--- config.mk ---
export PLATFORM = asap7
export DESIGN_NAME = alu_issue_ctrl
export DESIGN_NICKNAME = d
export VERILOG_FILES = /design/src/rtl/alu_ctrl_pkg.sv /design/src/rtl/rr_arbiter2.sv /design/src/rtl/alu_issue_ctrl.sv
export SDC_FILE = /design/constraint.sdc
export NUM_CORES = 1
export LEC_CHECK = 0
export BUFFER_PORTS_ARGS = -buffer_cell BUFx2_ASAP7_75t_R
export CAP_MARGIN = 10
export CORE_MARGIN = 1
export CORE_UTILIZATION = 35
export CORNER = TC
export CTS_CLUSTER_SIZE = 24
export DETAILED_ROUTE_END_ITERATION = 10
export GPL_ROUTABILITY_DRIVEN = 0
export PLACE_DENSITY_LB_ADDON = 0.2
export SLEW_MARGIN = 30
export SYNTH_ARGS = -nofsm -noshare
export SYNTH_HDL_FRONTEND = slang
export SYNTH_SLANG_ARGS = --single-unit
--- constraint.sdc ---
# times in ps, capacitances in fF
create_clock -name clk -period 220 [get_ports clk]
set_input_delay 22 -clock clk [delete_from_list [all_inputs] [get_ports clk]]
set_output_delay 22 -clock clk [all_outputs]
set_load 0.5 [all_outputs]
--- src/rtl/alu_ctrl_pkg.sv ---
// Shared constants for the ALU issue controller: op bit indices, FSM states, default widths.
package alu_ctrl_pkg;

    localparam int unsigned OpAdd = 0;
    localparam int unsigned OpSub = 3;
    localparam int unsigned OpMul = 4;
    localparam int unsigned OpMov = 6;
    localparam int unsigned OpAnd = 8;
    localparam int unsigned OpNot = 9;
    localparam int unsigned OpLsl = 10;
    localparam int unsigned OpLsr = 11;

    localparam int unsigned DefDataW  = 16;
    localparam int unsigned DefSigW   = 12;
    localparam int unsigned DefImmW   = 5;
    localparam int unsigned DefTagW   = 4;
    localparam int unsigned DefAluLat = 1;
    localparam int unsigned DefMulLat = 2;

    typedef enum logic [1:0] {
        StIdle = 2'd0,
        StExec = 2'd1,
        StResp = 2'd2
    } state_e;

endpackage

--- src/rtl/rr_arbiter2.sv ---
// Two-way round-robin arbiter: a sole requester wins; on a tie the slot not named by rr_ptr_i wins.
module rr_arbiter2 (
    input  logic       en_i,
    input  logic [1:0] valid_i,
    input  logic       rr_ptr_i,
    output logic [1:0] grant_o
);

    always_comb begin
        grant_o = 2'b00;
        if (en_i) begin
            case (valid_i)
                2'b01:   grant_o = 2'b01;
                2'b10:   grant_o = 2'b10;
                2'b11:   grant_o = rr_ptr_i ? 2'b01 : 2'b10;
                default: grant_o = 2'b00;
            endcase
        end
    end

endmodule

--- src/rtl/alu_issue_ctrl.sv ---
// Shares one clocked ALU between two issue slots: arbitrate, hold operands, return tagged result.
// Optional one-hot op checking with err_illegal_o is enabled by defining ALU_ONEHOT_CHECK_EN.
module alu_issue_ctrl
    import alu_ctrl_pkg::*;
#(
    parameter int unsigned DATA_W  = DefDataW,
    parameter int unsigned SIG_W   = DefSigW,
    parameter int unsigned IMM_W   = DefImmW,
    parameter int unsigned TAG_W   = DefTagW,
    parameter int unsigned ALU_LAT = DefAluLat,
    parameter int unsigned MUL_LAT = DefMulLat
) (
    input  logic              clk,
    input  logic              rst_n,
    input  logic              req0_valid_i,
    output logic              req0_ready_o,
    input  logic [SIG_W-1:0]  req0_sig_i,
    input  logic [DATA_W-1:0] req0_op1_i,
    input  logic [DATA_W-1:0] req0_op2_i,
    input  logic [IMM_W-1:0]  req0_immx_i,
    input  logic              req0_isimm_i,
    input  logic [TAG_W-1:0]  req0_tag_i,
    input  logic              req1_valid_i,
    output logic              req1_ready_o,
    input  logic [SIG_W-1:0]  req1_sig_i,
    input  logic [DATA_W-1:0] req1_op1_i,
    input  logic [DATA_W-1:0] req1_op2_i,
    input  logic [IMM_W-1:0]  req1_immx_i,
    input  logic              req1_isimm_i,
    input  logic [TAG_W-1:0]  req1_tag_i,
    output logic [SIG_W-1:0]  alu_sig_o,
    output logic [DATA_W-1:0] alu_op1_o,
    output logic [DATA_W-1:0] alu_op2_o,
    output logic [IMM_W-1:0]  alu_immx_o,
    output logic              alu_isimm_o,
    input  logic [DATA_W-1:0] alu_result_i,
    output logic              res_valid_o,
    input  logic              res_ready_i,
    output logic [DATA_W-1:0] res_data_o,
    output logic [TAG_W-1:0]  res_tag_o,
    output logic              res_src_o
`ifdef ALU_ONEHOT_CHECK_EN
    ,
    output logic              err_illegal_o
`endif
);

    localparam int unsigned MaxLat = (ALU_LAT > MUL_LAT) ? ALU_LAT : MUL_LAT;
    localparam int unsigned CntW   = $clog2(MaxLat + 1);

    state_e              state_q, state_d;
    logic                rr_ptr_q, rr_ptr_d;
    logic                granted_q, granted_d;
    logic [SIG_W-1:0]    sig_q, sig_d;
    logic [DATA_W-1:0]   op1_q, op1_d, op2_q, op2_d, data_q, data_d;
    logic [IMM_W-1:0]    immx_q, immx_d;
    logic                isimm_q, isimm_d, src_q, src_d;
    logic [TAG_W-1:0]    tag_q, tag_d;
    logic [CntW-1:0]     cnt_q, cnt_d;
    logic [1:0]          grant;
    logic                arb_en, arb_ptr, hs, sel;
    logic [SIG_W-1:0]    sel_sig;
`ifdef ALU_ONEHOT_CHECK_EN
    logic                err_q, err_d;
`endif

    // Readies are masked while reset is held so a waiting requester never sees a grant.
    assign arb_en  = (state_q == StIdle) && rst_n;
    // Before the first grant pretend slot 1 went last, so req0 wins the first tie.
    assign arb_ptr = granted_q ? rr_ptr_q : 1'b1;

    rr_arbiter2 u_arb (
        .en_i     (arb_en),
        .valid_i  ({req1_valid_i, req0_valid_i}),
        .rr_ptr_i (arb_ptr),
        .grant_o  (grant)
    );

    assign req0_ready_o = grant[0];
    assign req1_ready_o = grant[1];
    assign hs      = (grant[0] && req0_valid_i) || (grant[1] && req1_valid_i);
    assign sel     = grant[1];
    assign sel_sig = sel ? req1_sig_i : req0_sig_i;

    always_comb begin
        state_d   = state_q;
        rr_ptr_d  = rr_ptr_q;
        granted_d = granted_q;
        sig_d     = sig_q;
        op1_d     = op1_q;
        op2_d     = op2_q;
        immx_d    = immx_q;
        isimm_d   = isimm_q;
        tag_d     = tag_q;
        src_d     = src_q;
        cnt_d     = cnt_q;
        data_d    = data_q;
`ifdef ALU_ONEHOT_CHECK_EN
        err_d     = err_q;
`endif
        unique case (state_q)
            StIdle: begin
                if (hs) begin
                    sig_d     = sel_sig;
                    op1_d     = sel ? req1_op1_i : req0_op1_i;
                    op2_d     = sel ? req1_op2_i : req0_op2_i;
                    immx_d    = sel ? req1_immx_i : req0_immx_i;
                    isimm_d   = sel ? req1_isimm_i : req0_isimm_i;
                    tag_d     = sel ? req1_tag_i : req0_tag_i;
                    src_d     = sel;
                    rr_ptr_d  = sel;
                    granted_d = 1'b1;
                    cnt_d     = sel_sig[OpMul] ? CntW'(MUL_LAT) : CntW'(ALU_LAT);
                    state_d   = StExec;
`ifdef ALU_ONEHOT_CHECK_EN
                    if ($countones(sel_sig) != 1) begin
                        data_d  = '0;
                        err_d   = 1'b1;
                        state_d = StResp;
                    end
`endif
                end
            end
            StExec: begin
                cnt_d = cnt_q - CntW'(1);
                if (cnt_q == CntW'(1)) begin
                    data_d  = alu_result_i;
                    state_d = StResp;
                end
            end
            StResp: begin
                if (res_ready_i) begin
                    state_d = StIdle;
`ifdef ALU_ONEHOT_CHECK_EN
                    err_d   = 1'b0;
`endif
                end
            end
            default: state_d = StIdle;
        endcase
    end

    always_ff @(posedge clk or negedge rst_n) begin
        if (!rst_n) begin
            state_q   <= StIdle;
            rr_ptr_q  <= 1'b0;
            granted_q <= 1'b0;
            sig_q     <= '0;
            op1_q     <= '0;
            op2_q     <= '0;
            immx_q    <= '0;
            isimm_q   <= 1'b0;
            tag_q     <= '0;
            src_q     <= 1'b0;
            cnt_q     <= '0;
            data_q    <= '0;
`ifdef ALU_ONEHOT_CHECK_EN
            err_q     <= 1'b0;
`endif
        end else begin
            state_q   <= state_d;
            rr_ptr_q  <= rr_ptr_d;
            granted_q <= granted_d;
            sig_q     <= sig_d;
            op1_q     <= op1_d;
            op2_q     <= op2_d;
            immx_q    <= immx_d;
            isimm_q   <= isimm_d;
            tag_q     <= tag_d;
            src_q     <= src_d;
            cnt_q     <= cnt_d;
            data_q    <= data_d;
`ifdef ALU_ONEHOT_CHECK_EN
            err_q     <= err_d;
`endif
        end
    end

    assign alu_sig_o   = (state_q == StExec) ? sig_q : '0;
    assign alu_op1_o   = op1_q;
    assign alu_op2_o   = op2_q;
    assign alu_immx_o  = immx_q;
    assign alu_isimm_o = isimm_q;
    assign res_valid_o = (state_q == StResp);
    assign res_data_o  = data_q;
    assign res_tag_o   = tag_q;
    assign res_src_o   = src_q;
`ifdef ALU_ONEHOT_CHECK_EN
    assign err_illegal_o = err_q;
`endif

endmodule
==> flow_summary.yaml, run 1 <==
timing:
  relSlewSlack: 0.5046
  worst_clock_skew_ps: 3.983
  final-setup-viol-count: 90
  fin_crit_sh: 1.224
  fmax_mhz: 3712
  hold_violations: 0
  rsz0062_at_grt: "yes"
  finalMaxSlewViolations: 0
  setup_tns_ps: -3485
  period_minus_slack_ps: 269.4
  setup_slack_ps: -49.38
  worst_pin_slew_ps: 158.5
power:
  net-switching-power_uw: 1037
  p_sw_frac: 0.3595
  comb_power_share: 0.587
  p_seq_frac: 0.321
  power_density_nw_per_um2: 27220
  clockPowerShare: 0.092
  power.internal_uw: 1847
  ir_drop_v: 0.006446
  leakage_uw: 0.09184
  finalPower_uw: 2884
placement:
  placed_cell_area_sq_um: 83.75
  hpwlAfterDp_mm: 1.251
  port_buffers: 202
yosys:
  yosys.area.top_type: "DFFASRHQNx1"
  synth-seq-area-share: 0.4653
  ys_warn_count: 1
  synthCells: 466
  ys_ff_latch: 76
  yosysUniqueCellTypes: 20
  syn_avg_cell_area_sq_um: 0.1329
  syn_area_sq_um: 61.92
  synthTopCellsByArea: "DFFASRHQNx1 47%, AO21x1 10%, OA21x2 9.2%"
  synth_top_area_frac: 0.4653
route:
  wl_m4_um: 223
  drtIter0Drc: 99
  vias: 6061
  antenna_left: 0
  drcViolationCount: 0
  m3_length_um: 945
  wire_per_inst_um: 2.006
  vias_per_cell: 6.122
  drtPass1Iterations: 4
  drt_wl_total_mm: 1.986
  wl_m2_um: 692
global_routing:
  grt_max_degree: 46
  grt_pass1_vias: 6197
  gr-total-overflow: 0
  gr-usage-all-layers: 0.1057
  grt_pass1_wl_mm: 3.063
setup_path:
  cp-start-kind: "flop"
  worstPathArrival_ps: 247
  critPathMaxFanout: 5
  critPathCaptureType: "output port"
  required_ps: 198
  reg2reg_slack_ps: -46
  critical_path_class: "reg2out"
  r2r-end: "sig_q[11]"
  reg2reg_depth: 7
  r2r_start: "state_q[0]"
layout:
  drive_above_1_share: 0.5861
  area_growth_pct: 71.09
  final_area_sq_um: 105.9
  fin_util: 0.6179
  diodes: 0
  final_nets: 1019
  n_fill_cell: 905
die:
  die_w_um: 15.30
  num_io_pins: 203
  die_h_um: 15.30
  die-area_sq_um: 234.1
  core.rowCount: 48
  initial_core_util: 0.3611
  coreArea_sq_um: 171.5
outcome:
  violations: "negative setup slack"
  outcome: "finished, violations left"
clock_tree:
  cts_tree: "built"
  clkTransAtPathRegs_ps: 24
  cts_sinks: 76
  root_buffer: "BUFx4"
  cts_made_buffers: 9
  insertion_delay_ps: 63
  h-tree-depth: 3
  clock_path_buffers: 2
hold_path:
  min_from: "req0_valid_i"
  hold_end: "res_src_o"
  holdPathStages: 4
  hold_class: "in2reg"
flow_run:
  cap_violations: 0
==> worst max-delay path by stage <==
| stage | cells past startpoint | slack, ps | from | end |
|---|---|---|---|---|
| 3_3_place_gp | 6 | -19 | res_src_o | res_tag_o[1] |
| 4_1_cts | 6 | -53 | state_q[0] | alu_sig_o[9] |
| 3_5_place_dp | 6 | -23 | res_src_o | alu_op2_o[6] |
| 6_report | 6 | -49 | state_q[0] | alu_sig_o[3] |
| 2_1_floorplan | 5 | -17 | granted_q | alu_immx_o[0] |
| 5_1_grt | 6 | -63 | state_q[0] | alu_sig_o[4] |
==> logic make-up (layout without fill, tap and decap cells) <==
| kind of cell | after synthesis | count (layout) | synth area share |
|---|---|---|---|
| AOI/OAI and AO/OA | 134 | 134 | 0.2058 |
| buffers and inverters | 105 | 458 | 0.1001 |
| DFF | 76 | 76 | 0.4653 |
| other | 1 | 76 | 0.0007064 |
| and+or+nand+nor | 150 | 150 | 0.2282 |
==> layout by cell type (no fill, tap or decap), types with 18 or more instances in the layout <==
master / netlist / routed
NAND2x2: 0 / 48
BUFx2: 29 / 282
AND4x1: 55 / 54
OA21x2: 56 / 56
BUFx3: 5 / 34
TIEHIx1: 1 / 76
INVx1: 65 / 63
BUFx6f: 5 / 29
AO21x1: 74 / 73
DFFASRHQNx1: 76 / 76
BUFx12f: 0 / 27
NOR2x2: 0 / 18
==> worst max-delay path, cell delays in order, from the launching register on <==
cell         delay (ps)
DFFASRHQNx1          69
INVx1                17
BUFx3                23
NAND2x2              16
BUFx6f               27
NOR2x2               11
BUFx3                20
==> flip-flops by register name, indices dropped and copies added, names as in the netlist <==
name	flops
res_src_o	1
granted_q	1
sig_q	12
res_data_o	16
cnt_q	2
alu_isimm_o	1
res_tag_o	4
state_q	2
alu_immx_o	5
alu_op1_o	16
alu_op2_o	16
==> layer usage <==
layer	up-vias	global-route usage	part of all wire
M2	3191	0.2191	0.35
M3	432	0.2145	0.48
M4	119	0.03677	0.11
M5	0	0.04769	0.063
M1	2319	-	-
M7	-	0	0
M6	0	0	0
==> stage by stage <==
step,setup WS [ps],hold slack [ps],instances
2_1_floorplan,-16.86,0.8373,541
3_3_place_gp,-18.93,46.70,833
3_5_place_dp,-23.10,46.97,833
4_1_cts,-52.62,0.9536,988
5_1_grt,-62.86,3.323,990
6_report,-49.38,7.125,990
==> Yosys cell counts <==
| library cell | n |
|---|---|
| AND2x2 | 2 |
| AND3x1 | 2 |
| AND3x4 | 1 |
| AND4x1 | 55 |
| AO21x1 | 74 |
| AOI221x1 | 1 |
| BUFx2 | 29 |
| BUFx3 | 5 |
| BUFx6f | 5 |
| DFFASRHQNx1 | 76 |
| INVx1 | 65 |
| INVx3 | 1 |
| NAND2x1 | 59 |
| NAND3x1 | 1 |
| NOR2x1 | 27 |
| OA21x2 | 56 |
| OAI21x1 | 3 |
| OR3x1 | 2 |
| OR4x1 | 1 |
| TIEHIx1 | 1 |
==> what timing repair did <==
item	4_1_cts	5_1_grt
endpoints found under the setup margin	88	91
setup buffers	23	3
gates resized for setup	137	45
pin swaps	32	13
hold buffers	89	1
endpoints found under the hold margin	102	1
gates cloned	28	1
==> final cells by class <==
| cell class | count | area (sq um) | area share |
|---|---|---|---|
| clock buffers | 12 | 1.400 | 0.01321 |
| clock inverters | 3 | 0.2333 | 0.002202 |
| inverters | 66 | 2.974 | 0.02808 |
| multi-input cells | 284 | 30.95 | 0.2922 |
| flip-flops and latches | 76 | 28.81 | 0.2720 |
| well taps | 96 | 2.799 | 0.02642 |
| tie cells | 76 | 3.324 | 0.03138 |
| repair buffers | 377 | 35.44 | 0.3346 |
==> power groups by stage <==
stage	sequential [uW]	combinational, uW	clock, uW
after global routing	938	1770	281
after floorplan	861	821	0
final	925	1690	265
after CTS	900	1610	269
after detailed placement	877	1200	0
after global placement	873	1190	0
Power figures use the tool's default switching activity.
==> run 2: changes to the inputs <==
- TNS_END_PERCENT: not set -> 20
==> run 2 against run 1 <==
Compared with the run above: the flow still finishes with violations (negative setup slack); critical path depth unchanged; power down 14%; die area unchanged; cell area down 11%; largest cell class is now sequential cells.
==> flow_summary.yaml, run 2 (synthesis gave the netlist of run 1 again) <==
power:
  finalPower_uw: 2488
  power.internal_uw: 1619
  comb_power_share: 0.534
  ir_drop_v: 0.006345
  net-switching-power_uw: 869.1
  power_density_nw_per_um2: 26330
  p_seq_frac: 0.350
  p_sw_frac: 0.3493
  clockPowerShare: 0.116
  leakage_uw: 0.07224
layout:
  drive_above_1_share: 0.4906
  stdcell_count: 946
  diodes: 0
  final_cell_mix: "277 x BUFx2, 76 x DFFASRHQNx1, 76 x TIEHIx1"
  final_nets: 975
  final_area_sq_um: 94.51
  mostFrequentLayoutCell: "BUFx2"
  fin_util: 0.5512
  area_growth_pct: 52.63
timing:
  fin_crit_sh: 1.227
  fmax_mhz: 3704
  period_minus_slack_ps: 270.0
  worst_pin_slew_ps: 177.6
  final-setup-viol-count: 88
  worst_clock_skew_ps: 4.451
  rsz0062_at_grt: "yes"
  finalMaxSlewViolations: 0
  setup_slack_ps: -50.00
  relSlewSlack: 0.4450
  hold_violations: 0
setup_path:
  crit_path_start: "state_q[0]"
  r2r_start: "res_src_o"
  critical_path_class: "reg2out"
  reg2reg_slack_ps: -33
  worstPathArrival_ps: 248
  critPathMaxFanout: 6
  reg2reg_depth: 7
  critPathCaptureType: "output port"
  cp-start-kind: "flop"
  r2r-end: "sig_q[4]"
  required_ps: 198
  endpoint: "alu_sig_o[2]"
clock_tree:
  h-tree-depth: 3
  clock_path_buffers: 2
  insertion_delay_ps: 64
  clkTransAtPathRegs_ps: 23
  cts_tree: "built"
  cts_made_buffers: 9
  root_buffer: "BUFx4"
  cts_sinks: 76
route:
  drt_wl_total_mm: 1.795
  wire_per_inst_um: 1.897
  vias_per_cell: 6.091
  wl_m2_um: 632
  vias: 5762
  antenna_left: 0
  drcViolationCount: 0
  wl_m4_um: 197
  m3_length_um: 811
  drtPass1Iterations: 4
  drtIter0Drc: 126
placement:
  dpl_worst_slack_ps: -23.22
  placed_cell_area_sq_um: 82.96
  hpwlAfterDp_mm: 1.221
  place_inst: 826
  port_buffers: 202
die:
  die_w_um: 15.30
  initial_core_util: 0.3611
  num_io_pins: 203
  core.rowCount: 48
  die-area_sq_um: 234.1
  coreArea_sq_um: 171.5
  die_h_um: 15.30
global_routing:
  grt_pass1_vias: 5973
  gr-usage-all-layers: 0.09375
  grt_pass1_wl_mm: 2.791
  grt_max_degree: 58
  gr-total-overflow: 0
hold_path:
  hold_class: "in2reg"
outcome:
  violations: "negative setup slack"
  outcome: "finished, violations left"
flow_run:
  cap_violations: 0
[run 2: metrics by stage]
stage                     TNS (ps)  hold WS (ps)
after floorplan             -909.0        0.8373
after global placement      -951.2         46.82
after detailed placement     -1170         46.84
after CTS                    -2457        0.3438
after global routing         -3227         2.314
final                        -2440         6.318
[run 2: worst min-delay path by stage]
stage | start | end | slack (ps) | cells after the start
finish | alu_result_i[13] | res_data_o[13] | 6 | 3
global route | alu_result_i[13] | res_data_o[13] | 2 | 3
CTS | rst_n | alu_op1_o[13] | 0.3 | 3
detailed placement | alu_result_i[7] | res_data_o[7] | 47 | 2
global placement | alu_result_i[5] | res_data_o[5] | 47 | 2
floorplan | rst_n | alu_immx_o[0] | 0.8 | 0
[run 2: what timing repair did]
action,4_1_cts,5_1_grt
cloned,5,1
pin swaps,6,11
endpoints found under the setup margin,88,88
hold buffers,88,1
resized for setup,35,14
setup buffers,5,6
endpoints found under the hold margin,92,2
[run 2: routing by layer]
layer,track usage,vias to the layer above,share of wire
M1,-,2231,-
M2,0.1928,2991,0.35
M3,0.1808,410,0.45
M4,0.03557,130,0.11
M5,0.05374,0,0.085
M6,0,0,0
M7,0,-,0
[run 2: cell type report]
| cell class | count | area, sq um |
|---|---|---|
| fill | 908 | 76.95 |
| sequential | 76 | 28.81 |
| clock inverter | 2 | 0.1604 |
| timing repair buffer | 333 | 27.35 |
| tie | 76 | 3.324 |
| tap | 96 | 2.799 |
| multi-input combinational | 284 | 27.41 |
| clock buffer | 13 | 1.706 |
| inverter | 66 | 2.945 |
[run 2: worst max-delay path: stages (launching register included)]
cell and delay [ps]:
DFFASRHQNx1 69, INVx1 17, BUFx3 24, NAND2x2 16
BUFx6f 24, NOR2x1 12, BUFx3 20
[run 2: power groups by stage]
stage          Sequential, uW  Clock (uW)  Combinational (uW)
2_1_floorplan             861           0                 819
3_3_place_gp              875           0                1170
3_5_place_dp              877           0                1180
4_1_cts                   867         293                1310
5_1_grt                   884         305                1400
6_report                  871         290                1330
==> run 3: changes to the inputs <==
- CELL_PAD_IN_SITES_DETAIL_PLACEMENT: not set -> 1
- CELL_PAD_IN_SITES_GLOBAL_PLACEMENT: not set -> 1
- CORE_UTILIZATION: 35 -> 34
- GPL_TIMING_DRIVEN: not set -> 0
==> run 3 against run 2 <==
Compared with the run above: the run still ends with negative setup slack unresolved; clock power down 7%; clock skew up 0.062 ps; die area up 2.6%; hold slack better by 0.96 ps; critical endpoint is now alu_sig_o[3]; largest cell class is now buffers; largest power group unchanged.
==> flow_summary.yaml, run 3 (synthesis gave the netlist of run 1 again) <==
placement:
  dpl_worst_slack_ps: -73.55
  port_buffers: 202
  hpwlAfterDp_mm: 1.419
  placed_cell_area_sq_um: 83.88
global_routing:
  grt_pass1_vias: 6010
  grt_max_degree: 32
  gr-usage-all-layers: 0.1004
  gr-total-overflow: 0
  grt_pass1_wl_mm: 3.099
power:
  leakage_uw: 0.07596
  clockPowerShare: 0.107
  net-switching-power_uw: 908.4
  ir_drop_v: 0.006031
  comb_power_share: 0.551
  p_sw_frac: 0.3582
  p_seq_frac: 0.342
  power_density_nw_per_um2: 26230
  power.internal_uw: 1627
die:
  coreArea_sq_um: 177.9
  core.rowCount: 49
  num_io_pins: 203
  die_w_um: 15.50
  die_h_um: 15.50
  die-area_sq_um: 240.1
  initial_core_util: 0.3481
setup_path:
  cpMaxStageDelayCell: "DFFASRHQNx1"
  crit_family: "flip-flops"
  path_common_cell: "BUFx6f"
  worstPathArrival_ps: 247
  critical_path_class: "reg2out"
  critPathCaptureType: "output port"
  critPathMaxFanout: 5
  critical_path_buf_inv_count: 3
  required_ps: 198
  cp_cell_sequence: "BUFx6f, NAND2x2, BUFx6f, NOR2x1, BUFx2"
  cp-start-kind: "flop"
  crit_path_max_incr_delay_ps: 75
route:
  drtIter0Drc: 77
  vias: 5942
  antenna_left: 0
  wl_m2_um: 765
  drcViolationCount: 0
  vias_per_cell: 6.158
  drt_wl_total_mm: 2.016
  wl_m4_um: 195
  drtPass1Iterations: 2
  m3_length_um: 932
  wire_per_inst_um: 2.089
layout:
  final_nets: 991
  drive_above_1_share: 0.4994
  final_area_sq_um: 96.67
  mostFrequentLayoutCell: "BUFx2"
  n_fill_cell: 1377
  fin_util: 0.5434
  final_cell_mix: "290 x BUFx2, 76 x DFFASRHQNx1, 76 x TIEHIx1"
  area_growth_pct: 56.11
  diodes: 0
timing:
  rsz0062_at_grt: "yes"
  setup_slack_ps: -48.95
  hold_ws_ps: 7.278
  worst_pin_slew_ps: 76.60
  setup_tns_ps: -3075
  fmax_mhz: 3718
  finalMaxSlewViolations: 0
  fin_crit_sh: 1.222
  relSlewSlack: 0.7606
  worst_clock_skew_ps: 4.513
  final-setup-viol-count: 88
  period_minus_slack_ps: 268.9
  hold_violations: 0
outcome:
  outcome: "finished, violations left"
  violations: "negative setup slack"
flow_run:
  cap_violations: 0
hold_path:
  hold_class: "in2reg"
clock_tree:
  root_buffer: "BUFx4"
  cts_sinks: 76
  cts_tree: "built"
  insertion_delay_ps: 65
  cts_made_buffers: 9
  clock_path_buffers: 2
  clkTransAtPathRegs_ps: 27
  h-tree-depth: 3
[run 3: cell count changes in the layout (fill, tap and decap cells not counted), moves of 4 or more]
cell     delta
BUFx2      +13
NOR2x1      +5
NOR2x2      -5
BUFx12f     +4
BUFx6f      +6
INVx5       +4
BUFx3       -6
BUFx10      -4
[run 3: metal layers]
layer / track usage / share of wire / up-vias
M5: 0.04470 / 0.060 / 2
M2: 0.2208 / 0.38 / 3191
M3: 0.1901 / 0.46 / 373
M4: 0.03912 / 0.097 / 112
M1: - / - / 2264
M7: 0 / 0 / -
M6: 0 / 0 / 0
[run 3: repair_timing]
action / CTS / global route
setup buffers: 5 / 6
endpoints found under the hold margin: 127 / 0
pin swaps: 30 / 16
hold buffers: 91 / 0
endpoints found under the setup margin: 91 / 91
gates cloned: 2 / 3
gates resized for setup: 63 / 24
[run 3: final cells by class]
| class | instances | area [sq um] | area share |
|---|---|---|---|
| sequential | 76 | 28.81 | 0.2980 |
| multi-input combinational | 284 | 27.21 | 0.2814 |
| timing repair buffer | 311 | 24.33 | 0.2517 |
| buffer | 38 | 5.497 | 0.05686 |
| tie | 76 | 3.324 | 0.03439 |
| inverter | 66 | 2.945 | 0.03047 |
| tap | 98 | 2.858 | 0.02956 |
| clock buffer | 10 | 1.123 | 0.01161 |
| clock inverter | 6 | 0.5686 | 0.005882 |
[run 3: worst min-delay path, cell delays in order]
cell,delay (ps)
BUFx2,15
BUFx2,17
BUFx2,17
AO21x1,19
[run 3: path summary, 6_finish.rpt]
check                                  from              to  slack, ps  cells past startpoint
max                              state_q[1]    alu_sig_o[3]        -49                      5
min                        alu_result_i[14]  res_data_o[14]          7                      4
max reg2reg                      state_q[0]   alu_op2_o[15]        -47                      7
min reg2reg                       granted_q       granted_q         62                      1
max in group asynchronous             rst_n      state_q[0]        182                      4
min in group asynchronous             rst_n   alu_op1_o[11]          8                      4
[run 3: metrics by stage]
step                std cells  total power [uW]
floorplan                 541              1680
global placement          841              2048
detailed placement        843              2068
CTS                       956              2479
global route              965              2641
finish                    965              2536
[run 3: power groups by stage]
stage | Sequential (uW) | Combinational [uW] | Clock [uW]
2_1_floorplan | 861 | 819 | 0
3_3_place_gp | 875 | 1170 | 0
3_5_place_dp | 879 | 1190 | 0
4_1_cts | 868 | 1340 | 275
5_1_grt | 881 | 1470 | 288
6_report | 867 | 1400 | 271
